File: config.mk
export PLATFORM = asap7
export DESIGN_NAME = hazard_ctrl_flat
export DESIGN_NICKNAME = d
export VERILOG_FILES = /design/src/rtl/hazard_ctrl_if.sv /design/src/rtl/hazard_ctrl.sv /design/src/flat_wrapper.sv
export SDC_FILE = /design/constraint.sdc
export NUM_CORES = 1
export LEC_CHECK = 0
export ABC_CLOCK_PERIOD_IN_PS = 2890
export BUFFER_PORTS_ARGS = -buffer_cell BUFx2_ASAP7_75t_R
export CAP_MARGIN = 20
export CORE_MARGIN = 1
export CORE_UTILIZATION = 58
export CORNER = WC
export DETAILED_ROUTE_END_ITERATION = 12
export HOLD_SLACK_MARGIN = 10.0
export PLACE_DENSITY_LB_ADDON = 0.1
export SLEW_MARGIN = 20
export SYNTH_ARGS = -nofsm -noshare
export SYNTH_HDL_FRONTEND = slang
export SYNTH_SLANG_ARGS = --single-unit
File: constraint.sdc
# times in ps, capacitances in fF
create_clock -name clk -period 2890 [get_ports clk]
set_clock_uncertainty 15 [all_clocks]
set_input_delay 867 -clock clk [delete_from_list [all_inputs] [get_ports clk]]
set_output_delay 867 -clock clk [all_outputs]
set_load 5 [all_outputs]
File: src/rtl/hazard_ctrl_if.sv
// Control bundle between the hazard controller and the pipeline registers.
// The controller drives the master side; the pipeline registers and fetch use slave.
interface hazard_ctrl_if #(
   parameter int CNT_W = 16
);
   logic [4:0]       rs1_id;
   logic [4:0]       rs2_id;
   logic             use_rs1_id;
   logic             use_rs2_id;
   logic [4:0]       rd_ex;
   logic             memtoreg_ex;
   logic             mispredict_ex;
   logic [31:0]      target_pc_ex;
   logic             mem_busy;
   logic             pc_en;
   logic             if_id_en;
   logic             if_id_flush;
   logic             id_ex_en;
   logic             id_ex_flush;
   logic             redirect_valid;
   logic [31:0]      redirect_pc;
   logic [CNT_W-1:0] stall_cnt;
   logic [CNT_W-1:0] flush_cnt;

   modport master (
      input  rs1_id, rs2_id, use_rs1_id, use_rs2_id,
      input  rd_ex, memtoreg_ex, mispredict_ex,
      input  target_pc_ex, mem_busy,
      output pc_en, if_id_en, if_id_flush,
      output id_ex_en, id_ex_flush,
      output redirect_valid, redirect_pc,
      output stall_cnt, flush_cnt
   );

   modport slave (
      output rs1_id, rs2_id, use_rs1_id, use_rs2_id,
      output rd_ex, memtoreg_ex, mispredict_ex,
      output target_pc_ex, mem_busy,
      input  pc_en, if_id_en, if_id_flush,
      input  id_ex_en, id_ex_flush,
      input  redirect_valid, redirect_pc,
      input  stall_cnt, flush_cnt
   );
endinterface

File: src/rtl/hazard_ctrl.sv
// Pipeline hazard controller: load-use stalls, memory freezes,
// mispredict flush/redirect with deferred issue, saturating event counters.
module hazard_ctrl #(
   parameter int FLUSH_CYCLES = 1,
   parameter int CNT_W        = 16
) (
   input logic           clk,
   input logic           rst,
   hazard_ctrl_if.master bus
);

   typedef enum logic [1:0] {
      S_RUN,
      S_FREEZE,
      S_FLUSH
   } state_t;

   localparam logic [1:0] FC_M1 = 2'(FLUSH_CYCLES - 1);

   state_t      r_state, w_state_nx;
   logic        r_pend, w_pend_nx;
   logic [31:0] r_pend_pc, w_pend_pc_nx;
   logic [1:0]  r_fcnt, w_fcnt_nx;

   logic [CNT_W-1:0] r_stall_cnt;
   logic [CNT_W-1:0] r_flush_cnt;

   logic w_lu;
   logic w_hit1;
   logic w_hit2;
   logic w_want_redir;
   logic w_do_freeze;
   logic w_do_flush;
   logic w_do_redir;
   logic w_do_stall;

   assign w_hit1 = bus.use_rs1_id
                   && (bus.rs1_id == bus.rd_ex);
   assign w_hit2 = bus.use_rs2_id
                   && (bus.rs2_id == bus.rd_ex);
   assign w_lu   = bus.memtoreg_ex
                   && (bus.rd_ex != 5'd0)
                   && (w_hit1 || w_hit2);

   assign w_want_redir = bus.mispredict_ex || r_pend;

   // Classify the cycle; fcnt survives a freeze so an interrupted flush resumes.
   always_comb begin
      w_do_freeze = 1'b0;
      w_do_flush  = 1'b0;
      w_do_redir  = 1'b0;
      w_do_stall  = 1'b0;
      if (!rst) begin
         if (bus.mem_busy) begin
            w_do_freeze = 1'b1;
         end else begin
            unique case (r_state)
               S_FLUSH: w_do_flush = 1'b1;
               S_FREEZE: begin
                  if (r_fcnt != 2'd0)
                     w_do_flush = 1'b1;
                  else if (w_want_redir)
                     w_do_redir = 1'b1;
                  else if (w_lu)
                     w_do_stall = 1'b1;
               end
               default: begin
                  if (w_want_redir)
                     w_do_redir = 1'b1;
                  else if (w_lu)
                     w_do_stall = 1'b1;
               end
            endcase
         end
      end
   end

   always_comb begin
      w_state_nx         = r_state;
      w_pend_nx          = r_pend;
      w_pend_pc_nx       = r_pend_pc;
      w_fcnt_nx          = r_fcnt;
      bus.pc_en          = 1'b1;
      bus.if_id_en       = 1'b1;
      bus.if_id_flush    = 1'b0;
      bus.id_ex_en       = 1'b1;
      bus.id_ex_flush    = 1'b0;
      bus.redirect_valid = 1'b0;
      bus.redirect_pc    = 32'd0;
      if (w_do_freeze) begin
         bus.pc_en    = 1'b0;
         bus.if_id_en = 1'b0;
         bus.id_ex_en = 1'b0;
         w_state_nx   = S_FREEZE;
         if (bus.mispredict_ex) begin
            w_pend_nx    = 1'b1;
            w_pend_pc_nx = bus.target_pc_ex;
         end
      end else if (w_do_flush) begin
         bus.if_id_flush = 1'b1;
         bus.id_ex_flush = 1'b1;
         if (r_fcnt <= 2'd1) begin
            w_fcnt_nx  = 2'd0;
            w_state_nx = S_RUN;
         end else begin
            w_fcnt_nx  = r_fcnt - 2'd1;
            w_state_nx = S_FLUSH;
         end
      end else if (w_do_redir) begin
         bus.redirect_valid = 1'b1;
         bus.redirect_pc    = bus.mispredict_ex
                              ? bus.target_pc_ex
                              : r_pend_pc;
         bus.if_id_flush    = 1'b1;
         bus.id_ex_flush    = 1'b1;
         w_pend_nx          = 1'b0;
         if (FLUSH_CYCLES > 1) begin
            w_state_nx = S_FLUSH;
            w_fcnt_nx  = FC_M1;
         end else begin
            w_state_nx = S_RUN;
         end
      end else if (w_do_stall) begin
         bus.pc_en       = 1'b0;
         bus.if_id_en    = 1'b0;
         bus.id_ex_flush = 1'b1;
         w_state_nx      = S_RUN;
      end else begin
         w_state_nx = S_RUN;
      end
   end

   always_ff @(posedge clk or posedge rst) begin
      if (rst) begin
         r_state   <= S_RUN;
         r_pend    <= 1'b0;
         r_pend_pc <= 32'd0;
         r_fcnt    <= 2'd0;
      end else begin
         r_state   <= w_state_nx;
         r_pend    <= w_pend_nx;
         r_pend_pc <= w_pend_pc_nx;
         r_fcnt    <= w_fcnt_nx;
      end
   end

   always_ff @(posedge clk or posedge rst) begin
      if (rst) begin
         r_stall_cnt <= '0;
         r_flush_cnt <= '0;
      end else begin
         if ((w_do_freeze || w_do_stall)
             && (r_stall_cnt != '1))
            r_stall_cnt <= r_stall_cnt + CNT_W'(1);
         if (w_do_redir && (r_flush_cnt != '1))
            r_flush_cnt <= r_flush_cnt + CNT_W'(1);
      end
   end

   assign bus.stall_cnt = r_stall_cnt;
   assign bus.flush_cnt = r_flush_cnt;

endmodule
File: src/flat_wrapper.sv
// flat-port wrapper written by rule: the top's interface ports become plain ports
module hazard_ctrl_flat 
#(
   parameter int FLUSH_CYCLES = 1,
   parameter int CNT_W        = 16
)
  (clk, rst, bus_rs1_id, bus_rs2_id, bus_use_rs1_id, bus_use_rs2_id, bus_rd_ex, bus_memtoreg_ex, bus_mispredict_ex, bus_target_pc_ex, bus_mem_busy, bus_pc_en, bus_if_id_en, bus_if_id_flush, bus_id_ex_en, bus_id_ex_flush, bus_redirect_valid, bus_redirect_pc, bus_stall_cnt, bus_flush_cnt);
  hazard_ctrl_if #(.CNT_W(CNT_W)) bus_i ();
  input logic clk;
  input logic rst;
  input wire logic [$bits(bus_i.rs1_id)-1:0] bus_rs1_id;
  input wire logic [$bits(bus_i.rs2_id)-1:0] bus_rs2_id;
  input wire logic [$bits(bus_i.use_rs1_id)-1:0] bus_use_rs1_id;
  input wire logic [$bits(bus_i.use_rs2_id)-1:0] bus_use_rs2_id;
  input wire logic [$bits(bus_i.rd_ex)-1:0] bus_rd_ex;
  input wire logic [$bits(bus_i.memtoreg_ex)-1:0] bus_memtoreg_ex;
  input wire logic [$bits(bus_i.mispredict_ex)-1:0] bus_mispredict_ex;
  input wire logic [$bits(bus_i.target_pc_ex)-1:0] bus_target_pc_ex;
  input wire logic [$bits(bus_i.mem_busy)-1:0] bus_mem_busy;
  output wire logic [$bits(bus_i.pc_en)-1:0] bus_pc_en;
  output wire logic [$bits(bus_i.if_id_en)-1:0] bus_if_id_en;
  output wire logic [$bits(bus_i.if_id_flush)-1:0] bus_if_id_flush;
  output wire logic [$bits(bus_i.id_ex_en)-1:0] bus_id_ex_en;
  output wire logic [$bits(bus_i.id_ex_flush)-1:0] bus_id_ex_flush;
  output wire logic [$bits(bus_i.redirect_valid)-1:0] bus_redirect_valid;
  output wire logic [$bits(bus_i.redirect_pc)-1:0] bus_redirect_pc;
  output wire logic [$bits(bus_i.stall_cnt)-1:0] bus_stall_cnt;
  output wire logic [$bits(bus_i.flush_cnt)-1:0] bus_flush_cnt;
  assign bus_i.rs1_id = bus_rs1_id;
  assign bus_i.rs2_id = bus_rs2_id;
  assign bus_i.use_rs1_id = bus_use_rs1_id;
  assign bus_i.use_rs2_id = bus_use_rs2_id;
  assign bus_i.rd_ex = bus_rd_ex;
  assign bus_i.memtoreg_ex = bus_memtoreg_ex;
  assign bus_i.mispredict_ex = bus_mispredict_ex;
  assign bus_i.target_pc_ex = bus_target_pc_ex;
  assign bus_i.mem_busy = bus_mem_busy;
  assign bus_pc_en = bus_i.pc_en;
  assign bus_if_id_en = bus_i.if_id_en;
  assign bus_if_id_flush = bus_i.if_id_flush;
  assign bus_id_ex_en = bus_i.id_ex_en;
  assign bus_id_ex_flush = bus_i.id_ex_flush;
  assign bus_redirect_valid = bus_i.redirect_valid;
  assign bus_redirect_pc = bus_i.redirect_pc;
  assign bus_stall_cnt = bus_i.stall_cnt;
  assign bus_flush_cnt = bus_i.flush_cnt;
  hazard_ctrl #(.FLUSH_CYCLES(FLUSH_CYCLES), .CNT_W(CNT_W)) u_core (.clk(clk), .rst(rst), .bus(bus_i));
endmodule
File: asap7_excerpts/config.mk
# From asap7/config.mk (excerpt)
# A value set with ?= is a default, which the design's own settings replace.
export DONT_USE_CELLS          = *x1p*_ASAP7* *xp*_ASAP7*
export DONT_USE_CELLS          += SDF* ICG*
export IO_PLACER_H             ?= M4
export IO_PLACER_V             ?= M5
export MIN_ROUTING_LAYER       ?= M2
export MIN_CLK_ROUTING_LAYER   ?= M4
export MAX_ROUTING_LAYER       ?= M7
File: asap7_excerpts/tech.lef
# From asap7/lef/asap7_tech_1x_201209.lef (excerpt)
LAYER M2
  TYPE ROUTING ;
  DIRECTION HORIZONTAL ;
  WIDTH 0.018 ;
  PITCH 0.045 0.036 ;
END M2
LAYER M3
  TYPE ROUTING ;
  DIRECTION VERTICAL ;
  PITCH 0.036 ;
  WIDTH 0.018 ;
END M3
LAYER M4
  TYPE ROUTING ;
  DIRECTION HORIZONTAL ;
  PITCH 0.048 ;
  WIDTH 0.024 ;
END M4
LAYER M5
  TYPE ROUTING ;
  DIRECTION VERTICAL ;
  PITCH 0.048 ;
  WIDTH 0.024 ;
END M5
LAYER M6
  TYPE ROUTING ;
  DIRECTION HORIZONTAL ;
  PITCH 0.064 ;
  WIDTH 0.032 ;
END M6
LAYER M7
  TYPE ROUTING ;
  DIRECTION VERTICAL ;
  PITCH 0.064 ;
  WIDTH 0.032 ;
  TYPE ROUTING ;
  DIRECTION VERTICAL ;
END M7
# From asap7/lef/asap7sc7p5t_28_R_1x_220121a.lef (excerpt)
SITE asap7sc7p5t
  CLASS CORE ;
  SIZE 0.054 BY 0.270 ;
END asap7sc7p5t
File: asap7_excerpts/setRC.tcl
# From asap7/setRC.tcl (excerpt)
# kohm/um and fF/um, for estimates until the routed wires are extracted.
set_layer_rc -layer M2 -resistance 4.62311E-02 -capacitance 1.84542E-01
set_layer_rc -layer M3 -resistance 3.63251E-02 -capacitance 1.53955E-01
set_layer_rc -layer M4 -resistance 2.03083E-02 -capacitance 1.89434E-01
set_layer_rc -layer M5 -resistance 1.93005E-02 -capacitance 1.71593E-01
set_layer_rc -layer M6 -resistance 1.18619E-02 -capacitance 1.76146E-01
set_layer_rc -layer M7 -resistance 1.25311E-02 -capacitance 1.47030E-01
set_wire_rc -signal -resistance 3.23151E-02 -capacitance 1.73323E-01
set_wire_rc -clock -resistance 5.13971E-02 -capacitance 1.44549E-01
File: asap7_excerpts/cells.lib
/* An excerpt, not the whole library; the values are those that the flow read. Cells: for some kinds
   of gate, the type with the most total area after synthesis of run 1. It also covers part of the
   worst setup path after synthesis of run 1. Delay tables are given for some arcs of that path, cut
   to the rows and columns near its slews and loads. Of an arc's conditions, only those that set its
   delay on the path are kept. Units and nominal conditions, the same in each file, are given once.
   Other cells, attributes and tables are omitted. */
/* asap7/lib/NLDM/asap7sc7p5t_AO_RVT_SS_nldm_211120.lib.gz */
library (asap7sc7p5t_AO_RVT_SS_nldm_211120) {
  delay_model : table_lookup;
  capacitive_load_unit (1,ff);
  leakage_power_unit : "1pW";
  time_unit : "1ps";
  voltage_unit : "1V";
  input_threshold_pct_fall : 50;
  input_threshold_pct_rise : 50;
  nom_temperature : 100;
  nom_voltage : 0.63;
  output_threshold_pct_fall : 50;
  output_threshold_pct_rise : 50;
  slew_lower_threshold_pct_fall : 10;
  slew_lower_threshold_pct_rise : 10;
  slew_upper_threshold_pct_fall : 90;
  slew_upper_threshold_pct_rise : 90;
  operating_conditions (PVT_0P63V_100C) {
    process : 1;
    temperature : 100;
    voltage : 0.63;
  }
  lu_table_template (delay_template_7x7_x1) {
    variable_1 : input_net_transition;
    variable_2 : total_output_net_capacitance;
  }
  cell (AOI21x1_ASAP7_75t_R) {
    area : 0.11664;
    pin (Y) {
      direction : output;
      function : "(!A1 * !B) + (!A2 * !B)";
      timing () {
        related_pin : "B";
        timing_sense : negative_unate;
        timing_type : combinational;
        when : "(A1 * !A2)";
        cell_fall (delay_template_7x7_x1) {
          index_1 ("20, 40, 80, 160");
          index_2 ("2.88, 5.76");
          values ( \
            "22.6154, 33.2502", \
            "30.1635, 41.1507", \
            "41.4654, 55.6346", \
            "56.9606, 76.8699" \
          );
        }
      }
    }
    pin (A1) {
      direction : input;
      capacitance : 1.02945;
    }
    pin (A2) {
      direction : input;
      capacitance : 0.885352;
    }
    pin (B) {
      direction : input;
      capacitance : 1.06635;
    }
  }
}
/* asap7/lib/NLDM/asap7sc7p5t_INVBUF_RVT_SS_nldm_220122.lib.gz */
library (asap7sc7p5t_INVBUF_RVT_SS_nldm_211120) {
  lu_table_template (delay_template_7x7_x1) {
    variable_1 : input_net_transition;
    variable_2 : total_output_net_capacitance;
  }
  cell (BUFx2_ASAP7_75t_R) {
    area : 0.0729;
    leakage_power () {
      value : 1885.9;
    }
    pin (Y) {
      direction : output;
      function : "A";
      timing () {
        related_pin : "A";
        timing_sense : positive_unate;
        timing_type : combinational;
        cell_fall (delay_template_7x7_x1) {
          index_1 ("20, 40, 80");
          index_2 ("1.44, 2.88, 5.76, 11.52");
          values ( \
            "32.9584, 37.607, 45.5072, 60.0092", \
            "39.9892, 44.6455, 52.5143, 66.8659", \
            "51.0861, 56.051, 64.2226, 78.8034" \
          );
        }
      }
    }
    pin (A) {
      direction : input;
      capacitance : 0.5065;
    }
  }
  cell (INVx1_ASAP7_75t_R) {
    area : 0.04374;
    pin (Y) {
      direction : output;
      function : "!A";
      timing () {
        related_pin : "A";
        timing_sense : negative_unate;
        timing_type : combinational;
        cell_rise (delay_template_7x7_x1) {
          index_1 ("5, 10, 20");
          index_2 ("23.04, 46.08");
          values ( \
            "152.711, 299.817", \
            "154.471, 301.598", \
            "158.116, 305.027" \
          );
        }
      }
    }
    pin (A) {
      direction : input;
      capacitance : 0.578766;
    }
  }
}
/* asap7/lib/NLDM/asap7sc7p5t_SEQ_RVT_SS_nldm_220123.lib */
library (asap7sc7p5t_SEQ_RVT_SS_nldm_220123) {
  cell (DFFASRHQNx1_ASAP7_75t_R) {
    area : 0.37908;
    leakage_power () {
      value : 4004.39;
    }
    pin (QN) {
      direction : output;
      function : "IQN";
    }
    pin (CLK) {
      direction : input;
      capacitance : 0.433982;
    }
    pin (D) {
      direction : input;
      capacitance : 0.527811;
    }
    pin (RESETN) {
      direction : input;
      capacitance : 0.704025;
    }
    pin (SETN) {
      direction : input;
      capacitance : 1.02641;
    }
    ff (IQN,IQNN) {
      clear : "!SETN";
      clocked_on : "CLK";
      next_state : "!D";
      preset : "!RESETN";
    }
  }
}
/* asap7/lib/NLDM/asap7sc7p5t_SIMPLE_RVT_SS_nldm_211120.lib.gz */
library (asap7sc7p5t_SIMPLE_RVT_SS_nldm_211120) {
  lu_table_template (delay_template_7x7_x1) {
    variable_1 : input_net_transition;
    variable_2 : total_output_net_capacitance;
  }
  cell (AND2x2_ASAP7_75t_R) {
    area : 0.08748;
    pin (Y) {
      direction : output;
      function : "(A * B)";
      timing () {
        related_pin : "A";
        timing_sense : positive_unate;
        timing_type : combinational;
        cell_rise (delay_template_7x7_x1) {
          index_1 ("160, 320");
          index_2 ("2.88, 5.76");
          values ( \
            "61.563, 71.9783", \
            "76.2501, 87.1494" \
          );
        }
      }
    }
    pin (A) {
      direction : input;
      capacitance : 0.447496;
    }
    pin (B) {
      direction : input;
      capacitance : 0.490388;
    }
  }
  cell (XNOR2x2_ASAP7_75t_R) {
    area : 0.16038;
    leakage_power () {
      value : 3279.96;
    }
    pin (Y) {
      direction : output;
      function : "(A * B) + (!A * !B)";
    }
    pin (A) {
      direction : input;
      capacitance : 0.902191;
    }
    pin (B) {
      direction : input;
      capacitance : 0.858791;
    }
  }
}
# Use of the excerpt's cells after synthesis of run 1
[synth_cell_usage]
columns = ["lib_cell", "count", "area_um2"]
rows = [
  ["DFFASRHQNx1", 69, 26.157],
  ["XNOR2x2", 28, 4.491],
  ["BUFx2", 52, 3.791],
  ["INVx1", 39, 1.706],
  ["AND2x2", 6, 0.525],
  ["AOI21x1", 2, 0.233],
  ["types not in the excerpt (23)", 208, 21.024],
  ["total", 404, 57.926],
]

# Cell delays on the worst setup path before layout of run 1
# Ideal clock, no wire load.
[synth_launch]
path_kind = "input to output"
port_arrival_ps = 867.0
[synth_arcs]
columns = ["lib_cell", "pins", "edges", "input_transition_ps", "load_fF", "arc_delay_ps"]
rows = [
  ["INVx1", "A to Y", "fall to rise", 0.0, 49.54, 320.1],
  ["AND2x2", "A to Y", "rise to rise", 702.1, 3.10, 112.2],
  ["AOI21x1", "B to Y", "rise to fall", 47.3, 3.49, 34.7],
  ["BUFx2", "A to Y", "fall to fall", 42.8, 10.51, 65.2],
  ["BUFx2", "A to Y", "fall to fall", 58.6, 5.00, 55.8],
]
[synth_capture]
arrival_time_ps = 1455.0
required_ps = 2008.0
slack_ps = 553.0

==> results of run 1 <==
==> flip-flops by register name, summed over array words and instances (netlist names) <==
signal / cells
u_core.r_state: 2
u_core.bus.stall_cnt: 16
u_core.bus.flush_cnt: 16
u_core.r_fcnt: 2
u_core.r_pend: 1
u_core.r_pend_pc: 32
==> area by class of cell <==
cell class,instances,area share [%]
tie cells,69,4.33
clock inverters,5,0.586
multi-input cells,242,37.4
repair buffers,126,13.2
inverters,39,2.55
clock buffers,11,1.34
flip-flops and latches,69,37.5
well taps,72,3.01
==> per-layer routing <==
layer	wire length, um	global-route usage, %
M3	531	18.4
M2	379	19.5
M6	0	0
M7	0	0
M5	67	4.15
M4	97	2.82
==> kinds of logic (layout without fill, tap and decap cells) <==
family                 Yosys count  in the layout  share of synthesized area, %
AO/OA/AOI/OAI                   76             76                          13.6
AND/OR/NAND/NOR                128            128                          20.6
buffers and inverters           92            181                          9.74
XOR/XNOR                        38             38                          10.8
other                            1             69                        0.0755
flip-flops                      69             69                          45.2
==> cell usage after synthesis (all sizes together), types with 3 or more instances <==
| library cell | count | area [sq um] |
|---|---|---|
| OR2 | 8 | 0.700 |
| AND2 | 6 | 0.525 |
| OA211 | 32 | 3.73 |
| AO21 | 33 | 2.89 |
| OR4 | 11 | 1.24 |
| OAI21 | 4 | 0.467 |
| INV | 39 | 1.71 |
| NOR2 | 35 | 3.12 |
| NAND2 | 35 | 3.06 |
| OR3 | 20 | 1.76 |
| XNOR2 | 38 | 6.24 |
| OA21 | 3 | 0.306 |
| AND4 | 3 | 0.306 |
| OR5 | 6 | 0.744 |
| DFFASRHQN | 69 | 26.2 |
| BUF | 53 | 3.94 |
==> path summary, 6_finish.rpt <==
path                            cells after the start                  endpoint
worst max-delay path                                7       bus_redirect_pc[18]
worst min-delay path                                1          u_core.r_fcnt[1]
worst max register to register                      6  u_core.bus.stall_cnt[14]
worst min register to register                      1          u_core.r_fcnt[1]
max in group asynchronous                           3  u_core.bus.flush_cnt[14]
min in group asynchronous                           2   u_core.bus.stall_cnt[1]
==> per-stage QoR <==
step / power [uW] / hold slack [ps] / setup WS [ps]
floorplan: 45.8 / 67.4 / 553
CTS: 63.1 / 71.3 / 734
finish: 62.8 / 71.5 / 725
global route: 65.0 / 74.2 / 706
global placement: 50.4 / 71.3 / 676
detailed placement: 50.8 / 71.5 / 735
==> power groups by stage <==
stage               Combinational [uW]  Sequential (uW)  Clock (uW)
floorplan                         18.9             27.0           0
global placement                  23.2             27.3           0
detailed placement                23.4             27.4           0
CTS                               23.5             26.8        12.7
global route                      24.5             27.1        13.4
finish                            23.4             26.8        12.6
==> impl_metrics.yaml, run 1 <==
run_status:
  status: "complete, no violations"
final_layout:
  multi_input_logic_area_sq_um: 26.1
  num-nets-final: 610
  layout.cells.most_common: "BUFx2_ASAP7_75t_R"
  finish.instance_area_sq_um: 69.7
  nFillCells: 549
  layout_common_cells: "BUFx2_ASAP7_75t_R, DFFASRHQNx1_ASAP7_75t_R, TIEHIx1_ASAP7_75t_R"
  post_route_cells_drive_above_1_share_pct: 41.9
  final_cell_count_no_fill: 633
  antenna-diode-count: 0
  finish.utilization_pct: 72.1
  seqCellArea_sq_um: 26.2
  syn2layout_area_growth_pct: 20.3
clocking:
  worst_skew_pair.late_latency_ps: 96
  tritoncts_clock_tree: "done"
  clock_tree_root: "BUFx2_ASAP7_75t_R"
  number_of_buffers_on_the_longest_clock_path: 2
  cts_hold_repair.buffers: 0
  cts_resized: 0
  tritoncts.num_buffers: 9
  post-cts-setup-buffers: 0
  tritoncts_num_sinks: 69
  cts.reportedPaths.clkPinSlew_ps: 52
  cts.htree.levels: 3
power:
  p_per_area_nw_per_um2: 902
  pwr-share-clk_pct: 20.0
  switching_share_pct: 38.8
  worst_vdd_rail_ir_drop_mv: 0.316
  internal_power_contribution_uw: 37.7
  seq_power_share_pct: 42.7
  comb_power_share_pct: 37.2
  netSwitchingPower_uw: 24.4
  cellLeakagePower_uw: 0.687
placed_design:
  number_of_buffer_cells_added_on_primary_ports: 123
  finalWeightedCongestion: 0.564
  placedCellCount: 617
  placed_cell_area_sq_um: 68.3
  place.detailed.hpwl_um: 813
min_path:
  hp-start: "u_core.r_fcnt[1]"
  hold_class: "reg2reg"
critical_path:
  crit_chain: "BUFx2, INVx3, NAND2x1, NAND3x1, INVx2, OA211x2, BUFx2"
  crit_family: "buffers and inverters"
  critical_path_peak_fanout: 34
  arrival_ps: 1283
  cpPeakStageDelay_ps: 87
  path_buf_inv: 4
  timing.critical_path.from_type: "input port"
  setup.reg_to_reg.worst_slack_ps: 2295
  crit-reg2reg-launch: "u_core.bus.stall_cnt[0]"
  path_common_cell: "BUFx2_ASAP7_75t_R"
  worstSetupEndpointType: "output pin"
  crit_required_ps: 2008
  cp-startpoint: "bus_mispredict_ex"
  critical_path.slowest_cell: "OA211x2_ASAP7_75t_R"
  timing.setup.critical_path_class: "in2out"
timing:
  finalSetupTns_ps: 0
  final-setup-viol-count: 0
  timing.final.max_slew_violations: 0
  max_clock_freq_mhz: 462
  total_count_of_hold_check_failures_in_the_final_report: 0
  setup_repair_after_global_routing_missed_its_margin: "no"
  timing_worst_slew_pin_value_ps: 219
  layout_worst_path_cycle_share_pct: 74.9
  max-slew-margin-rel_pct: 31.5
  post-route-min-period_ps: 2165
drt:
  detailroute.via_count: 4045
  route.detailed.drc: 0
  route.detailed.vias_per_inst: 6.39
  detail_route.wl_per_cell_um: 1.70
  detailedRoute.firstIterationViolations: 140
  firstDrtPassIters: 4
  route.antenna.remaining_nets: 0
  totalWireLength_um: 1080
die:
  design.die.area_sq_um: 144
  boundaryPins: 124
  die_y_um: 12.0
  start_util_pct: 60.0
  dieWidth_um: 12.0
  placementRows: 36
  core_area_sq_um: 96.6
global_routing:
  grt_max_degree: 47
  globalRoute.totalOverflow: 0
  global_route_wire_length_before_repair_um: 1780
  grt_pass1_vias: 3858
  globalRouteTotalUtil_pct: 9.13
yosys:
  ys_seq_area_share_pct: 45.2
  ys_dominant_reg_cell: "DFFASRHQNx1_ASAP7_75t_R"
  ys_types: 29
  number_of_instances_in_the_synthesized_netlist: 404
  avgSynthCellArea_sq_um: 0.143
  synth.yosys.warnings: 1
  post_synthesis_register_bit_count: 69
  mappedNetlistArea_sq_um: 57.9
  async_reset_ff_share_pct: 100
flow_run:
  number_of_maximum_capacitance_constraint_violations: 0
(Power assumes the default switching activity.)
==> inputs of run 2 (changes only) <==
--- a/config.mk
+++ b/config.mk
@@ -5,11 +5,12 @@
 export SDC_FILE = /design/constraint.sdc
 export NUM_CORES = 1
 export LEC_CHECK = 0
-export ABC_CLOCK_PERIOD_IN_PS = 2890
+export ABC_AREA = 1
+export ABC_CLOCK_PERIOD_IN_PS = 1874
 export BUFFER_PORTS_ARGS = -buffer_cell BUFx2_ASAP7_75t_R
 export CAP_MARGIN = 20
 export CORE_MARGIN = 1
-export CORE_UTILIZATION = 58
+export CORE_UTILIZATION = 50
 export CORNER = WC
 export DETAILED_ROUTE_END_ITERATION = 12
 export HOLD_SLACK_MARGIN = 10.0
==> constraint.sdc (replaced) <==
# times in ps, capacitances in fF
create_clock -name clk -period 1874 [get_ports clk]
set_clock_uncertainty 15 [all_clocks]
set_input_delay 562.2 -clock clk [delete_from_list [all_inputs] [get_ports clk]]
set_output_delay 562.2 -clock clk [all_outputs]
set_load 5 [all_outputs]
==> run 2 against run 1 <==
Synthesized area increased by 16%. Non-clock buffer count up 8. Final cell count is 22% higher. Highest routed layer unchanged. Critical path type unchanged. Clock power increased by 92%. Cell area grew 19%. Power is 66% higher. Sequential cell count is the same. Sequential share of layout area is 5.9 points lower. Worst hold slack lost 4.5 ps.
==> impl_metrics.yaml, run 2 <==
run_status:
  status: "complete, no violations"
critical_path:
  critical_path_peak_fanout: 42
  critical_path.endpoint: "bus_redirect_pc[27]"
  reg2reg_to: "u_core.bus.flush_cnt[9]"
  worstSetupEndpointType: "output pin"
  timing.setup.critical_path_class: "in2out"
  arrival_ps: 965
  crit_chain: "BUFx3, INVx1, AO21x2, INVx2, AND2x2, BUFx2"
  setup.reg_to_reg.worst_slack_ps: 1211
  cpPeakStageDelay_ps: 89
  critical_path.slowest_cell: "INVx2_ASAP7_75t_R"
  crit_required_ps: 1297
  cp-startpoint: "bus_mispredict_ex"
  worst-r2r-cell-count: 9
  crit-reg2reg-launch: "u_core.r_fcnt[0]"
  cp_num_cells: 6
  timing.critical_path.from_type: "input port"
  path_buf_inv: 4
  crit_family: "buffers and inverters"
yosys:
  async_reset_ff_share_pct: 100
  synth.top_cell.area_share_pct: 39.1
  ys_seq_area_share_pct: 39.1
  yosys-top-cells-count: "NOR2x1_ASAP7_75t_R, DFFASRHQNx1_ASAP7_75t_R, AO21x1_ASAP7_75t_R"
  mappedNetlistArea_sq_um: 67.0
  ys_top_cells_by_area: "DFFASRHQNx1_ASAP7_75t_R, NOR2x1_ASAP7_75t_R, AO21x1_ASAP7_75t_R"
  yosys.area.top_type: "DFFASRHQNx1_ASAP7_75t_R"
  library_cell_with_the_highest_instance_count_after_synthesis: "NOR2x1_ASAP7_75t_R"
  post_synthesis_register_bit_count: 69
  number_of_instances_in_the_synthesized_netlist: 493
  ys_dominant_reg_cell: "DFFASRHQNx1_ASAP7_75t_R"
  avgSynthCellArea_sq_um: 0.136
  synth.yosys.warnings: 1
  ys_types: 30
clocking:
  clock_tree_root: "BUFx4_ASAP7_75t_R"
  cts_hold_repair.buffers: 0
  cts.reportedPaths.clkPinSlew_ps: 37
  post-cts-setup-buffers: 0
  cts_resized: 0
  tritoncts_clock_tree: "done"
  tritoncts_num_sinks: 69
  cts.htree.levels: 3
  tritoncts.num_buffers: 9
  number_of_buffers_on_the_longest_clock_path: 2
  worst_skew_pair.late_latency_ps: 92
global_routing:
  grt_max_degree: 53
  globalRoute.totalOverflow: 0
  global_route_wire_length_before_repair_um: 2070
  grt_pass1_vias: 4738
  globalRouteTotalUtil_pct: 8.69
min_path:
  hold_class: "reg2reg"
  hp-start: "u_core.bus.stall_cnt[15]"
die:
  design.die.area_sq_um: 184
  placementRows: 42
  boundaryPins: 124
  core_area_sq_um: 130
  dieWidth_um: 13.6
  start_util_pct: 51.4
  die_y_um: 13.6
timing:
  timing.final.max_slew_violations: 0
  finalSetupTns_ps: 0
  layout_worst_path_cycle_share_pct: 82.3
  post-route-min-period_ps: 1542
  setup_repair_after_global_routing_missed_its_margin: "no"
  final-setup-viol-count: 0
  total_count_of_hold_check_failures_in_the_final_report: 0
  max-slew-margin-rel_pct: 26.5
  setup_ws_ps: 332
  timing_worst_slew_pin_value_ps: 235
  max_clock_freq_mhz: 648
final_layout:
  multi_input_logic_area_sq_um: 36.1
  largest_register_ffs: 32
  nFillCells: 752
  layout_common_cells: "BUFx2_ASAP7_75t_R, NOR2x1_ASAP7_75t_R, DFFASRHQNx1_ASAP7_75t_R, TIEHIx1_ASAP7_75t_R, AO21x1_ASAP7_75t_R"
  finish.utilization_pct: 63.3
  finish.instance_area_sq_um: 82.6
  layout.cells.most_common: "BUFx2_ASAP7_75t_R"
  antenna-diode-count: 0
  num-nets-final: 735
  seqCellArea_sq_um: 26.2
  top_register: "u_core.r_pend_pc"
  post_route_cells_drive_above_1_share_pct: 34.8
  syn2layout_area_growth_pct: 23.3
power:
  cellLeakagePower_uw: 0.898
  netSwitchingPower_uw: 41.4
  switching_share_pct: 39.8
  comb_power_share_pct: 39.5
  internal_power_contribution_uw: 61.8
  design_power_total_uw: 104
  p_per_area_nw_per_um2: 1260
  seq_power_share_pct: 37.3
  worst_vdd_rail_ir_drop_mv: 0.459
  pwr-share-clk_pct: 23.3
drt:
  route.detailed.drc: 0
  detailedRoute.firstIterationViolations: 92
  route.detailed.vias_per_inst: 6.23
  route.antenna.remaining_nets: 0
  totalWireLength_um: 1250
  firstDrtPassIters: 4
  detailroute.via_count: 4794
  detail_route.wl_per_cell_um: 1.63
placed_design:
  place.detailed.hpwl_um: 982
  placed_cell_area_sq_um: 80.3
  finalWeightedCongestion: 0.536
  pre_cts_ws_ps: 338
  number_of_buffer_cells_added_on_primary_ports: 123
flow_run:
  number_of_maximum_capacitance_constraint_violations: 0
run 2: metrics by stage:
stage	std cells	hold slack (ps)
after global placement	748	64.7
after floorplan	561	62.6
after CTS	768	67.2
final	770	67.0
after global routing	770	70.7
after detailed placement	752	67.6
run 2: worst reg2reg max path, stage delays in order, from the launching register on:
cell	delay (ps)
DFFASRHQNx1_ASAP7_75t_R	115
NAND2x1_ASAP7_75t_R	25
AOI21x1_ASAP7_75t_R	30
OAI21x1_ASAP7_75t_R	25
AO21x2_ASAP7_75t_R	57
INVx2_ASAP7_75t_R	89
OAI21x1_ASAP7_75t_R	121
BUFx2_ASAP7_75t_R	98
OAI21x1_ASAP7_75t_R	29
AND2x2_ASAP7_75t_R	34
run 2: layout make-up:
cell class	count	area share [%]
tap	84	2.97
clock inverter	4	0.424
clock buffer	12	1.69
sequential	69	31.7
inverter	57	3.18
tie	69	3.65
multi-input combinational	341	43.7
timing repair buffer	134	12.7
run 2: power groups by stage:
stage	Combinational, uW	Clock [uW]	Sequential, uW
final	41.1	24.2	38.8
after global routing	43.1	25.9	39.2
after CTS	41.2	24.7	38.8
after detailed placement	41.1	0	39.5
after global placement	40.2	0	39.3
after floorplan	33.9	0	38.8
run 2: how the worst min path moves through the flow:
stage	end	slack (ps)	cells past startpoint
after floorplan	u_core.bus.stall_cnt[15]	63	1
after global placement	u_core.bus.stall_cnt[15]	65	1
after detailed placement	u_core.bus.stall_cnt[15]	68	1
after CTS	u_core.bus.stall_cnt[15]	67	1
after global routing	u_core.bus.stall_cnt[15]	71	1
final	u_core.bus.stall_cnt[15]	67	1
run 2: cells by family (layout without fill, tap and decap cells):
kind of cell / count (synthesis) / count (layout) / synth area share, %
AOI/OAI and AO/OA: 124 / 124 / 19.0
buffers and inverters: 82 / 207 / 6.99
other: 1 / 69 / 0.0653
xor gates and xnor gates: 33 / 33 / 7.90
and+or+nand+nor: 184 / 184 / 27.0
DFF: 69 / 69 / 39.1
run 2: per-layer routing:
metal	global-route usage, %	up-vias	part of all wire (%)	wire length, um
M7	0	-	0	0
M4	3.03	91	8.4	105
M6	0	0	0	0
M2	18.0	2595	35	442
M5	4.29	0	7.3	92
M3	17.4	250	49	613
M1	-	1858	-	-
==> inputs of run 3 (changes only) <==
--- a/config.mk
+++ b/config.mk
@@ -5,12 +5,12 @@
 export SDC_FILE = /design/constraint.sdc
 export NUM_CORES = 1
 export LEC_CHECK = 0
-export ABC_AREA = 1
-export ABC_CLOCK_PERIOD_IN_PS = 1874
+export ABC_AREA = 0
+export ABC_CLOCK_PERIOD_IN_PS = 1430
 export BUFFER_PORTS_ARGS = -buffer_cell BUFx2_ASAP7_75t_R
 export CAP_MARGIN = 20
 export CORE_MARGIN = 1
-export CORE_UTILIZATION = 50
+export CORE_UTILIZATION = 54
 export CORNER = WC
 export DETAILED_ROUTE_END_ITERATION = 12
 export HOLD_SLACK_MARGIN = 10.0
==> constraint.sdc (replaced) <==
# times in ps, capacitances in fF
create_clock -name clk -period 1430 [get_ports clk]
set_clock_uncertainty 15 [all_clocks]
set_input_delay 429 -clock clk [delete_from_list [all_inputs] [get_ports clk]]
set_output_delay 429 -clock clk [all_outputs]
set_load 5 [all_outputs]
==> run 3 against run 2 <==
Count of clock-buffer cells in the layout grew 2. Clock power grew 18%. Largest cell class is now registers. Final cell count shrank 17%. Core utilization grew 3.0 points. Critical path type unchanged. Worst hold slack gained 3.6 ps. Setup slack lost 180 ps.
==> impl_metrics.yaml, run 3 (same netlist as run 1, synthesis figures left out) <==
power:
  netSwitchingPower_uw: 48.0
  p_per_area_nw_per_um2: 1840
  comb_power_share_pct: 36.1
  cellLeakagePower_uw: 0.696
  internal_power_contribution_uw: 80.5
  worst_vdd_rail_ir_drop_mv: 0.799
  switching_share_pct: 37.2
  pwr-share-clk_pct: 22.0
  seq_power_share_pct: 41.9
  design_power_total_uw: 129
drt:
  route.detailed.drc: 0
  detail_route.wl_per_cell_um: 1.66
  route.detailed.vias_per_inst: 6.32
  route.antenna.remaining_nets: 0
  detailroute.via_count: 4030
  firstDrtPassIters: 4
  totalWireLength_um: 1060
  detailedRoute.firstIterationViolations: 88
critical_path:
  critical_path.endpoint: "bus_redirect_pc[4]"
  crit-reg2reg-launch: "u_core.bus.stall_cnt[0]"
  timing.critical_path.from_type: "input port"
  reg2reg_to: "u_core.bus.stall_cnt[14]"
  cp-startpoint: "rst"
  worst-r2r-cell-count: 6
  arrival_ps: 839
  crit_required_ps: 986
  critical_path_peak_fanout: 29
  timing.setup.critical_path_class: "in2out"
  setup.reg_to_reg.worst_slack_ps: 836
  worstSetupEndpointType: "output pin"
min_path:
  hold_class: "reg2reg"
clocking:
  cts_resized: 0
  number_of_buffers_on_the_longest_clock_path: 2
  tritoncts_clock_tree: "done"
  tritoncts_num_sinks: 69
  tritoncts.num_buffers: 9
  cts_hold_repair.buffers: 0
  worst_skew_pair.late_latency_ps: 95
  clock_tree_root: "BUFx2_ASAP7_75t_R"
  post-cts-setup-buffers: 0
  cts.reportedPaths.clkPinSlew_ps: 50
  cts.htree.levels: 3
die:
  core_area_sq_um: 106
  design.die.area_sq_um: 153
  boundaryPins: 124
  dieWidth_um: 12.4
  die_y_um: 12.4
  placementRows: 38
  start_util_pct: 54.7
timing:
  finalSetupTns_ps: 0
  holdWs_ps: 70.6
  layout_worst_path_cycle_share_pct: 89.7
  timing.final.max_slew_violations: 0
  max_clock_freq_mhz: 780
  setup_repair_after_global_routing_missed_its_margin: "no"
  timing_worst_slew_pin_value_ps: 199
  post-route-min-period_ps: 1283
  final-setup-viol-count: 0
  max-slew-margin-rel_pct: 37.8
  total_count_of_hold_check_failures_in_the_final_report: 0
global_routing:
  grt_most_used_layer: "M2"
  grt_max_degree: 66
  global_route_wire_length_before_repair_um: 1720
  m4_usage_in_global_routing_pct: 3.60
  globalRoute.totalOverflow: 0
  use_m2_pct: 17.9
  use_m3_pct: 17.2
  grt_pass1_vias: 3956
  globalRouteTotalUtil_pct: 8.64
run_status:
  status: "complete, no violations"
final_layout:
  finish.utilization_pct: 66.3
  layout.cells.most_common: "BUFx2_ASAP7_75t_R"
  final_cell_count_no_fill: 638
  largest_register_ffs: 32
  antenna-diode-count: 0
  top_register: "u_core.r_pend_pc"
  post_route_cells_drive_above_1_share_pct: 41.8
  syn2layout_area_growth_pct: 21.1
  layout_common_cells: "BUFx2_ASAP7_75t_R, DFFASRHQNx1_ASAP7_75t_R, TIEHIx1_ASAP7_75t_R"
  num-nets-final: 611
flow_run:
  number_of_maximum_capacitance_constraint_violations: 0
placed_design:
  place.detailed.hpwl_um: 811
  number_of_buffer_cells_added_on_primary_ports: 123
  placedCellCount: 622
  finalWeightedCongestion: 0.549
-- run 3: layout make-up --
class,instances,area (sq um)
Multi-Input combinational cell,242,26.1
Clock buffer,14,1.41
Clock inverter,2,0.146
Sequential cell,69,26.2
Tie cell,69,3.02
Timing Repair Buffer,127,9.36
Inverter,39,1.76
Fill cell,613,35.7
Tap cell,76,2.22
-- run 3: how the worst min path moves through the flow --
stage,slack [ps],depth (start not counted),to,start
CTS,71,1,u_core.bus.stall_cnt[15],u_core.bus.stall_cnt[15]
finish,71,1,u_core.r_fcnt[1],u_core.r_fcnt[1]
detailed placement,72,1,u_core.bus.stall_cnt[15],u_core.bus.stall_cnt[15]
global route,73,1,u_core.bus.stall_cnt[15],u_core.bus.stall_cnt[15]
floorplan,67,1,u_core.bus.flush_cnt[15],u_core.bus.flush_cnt[15]
global placement,71,1,u_core.r_fcnt[1],u_core.r_fcnt[1]
-- run 3: per-layer routing --
layer  vias up  wire (um)  share of wire [%]
M5           0         69                6.5
M2        2201        372                 35
M3         226        513                 49
M7           -          0                  0
M6           0          0                  0
M1        1523          -                  -
M4          80        103                9.7
-- run 3: critical path, stage by stage --
cell and delay (ps):
BUFx2_ASAP7_75t_R 32, NOR2x1_ASAP7_75t_R 28, OA21x2_ASAP7_75t_R 34, NAND3x1_ASAP7_75t_R 56
INVx1_ASAP7_75t_R 51, BUFx2_ASAP7_75t_R 76, OA211x2_ASAP7_75t_R 79, BUFx2_ASAP7_75t_R 45
-- run 3: metrics by stage --
stage / cell area [sq um] / setup slack, ps
5_1_grt: 70.2 / 128
3_5_place_dp: 68.6 / 148
3_3_place_gp: 68.6 / 157
2_1_floorplan: 60.9 / 163
4_1_cts: 70.2 / 147
6_report: 70.2 / 147
-- run 3: power groups by stage --
stage / logic [uW] / registers, uW / clock network, uW
6_report: 46.6 / 54.1 / 28.5
3_3_place_gp: 46.4 / 55.0 / 0
2_1_floorplan: 37.7 / 54.2 / 0
3_5_place_dp: 46.9 / 55.2 / 0
5_1_grt: 48.9 / 54.8 / 30.5
4_1_cts: 47.0 / 54.2 / 29.0
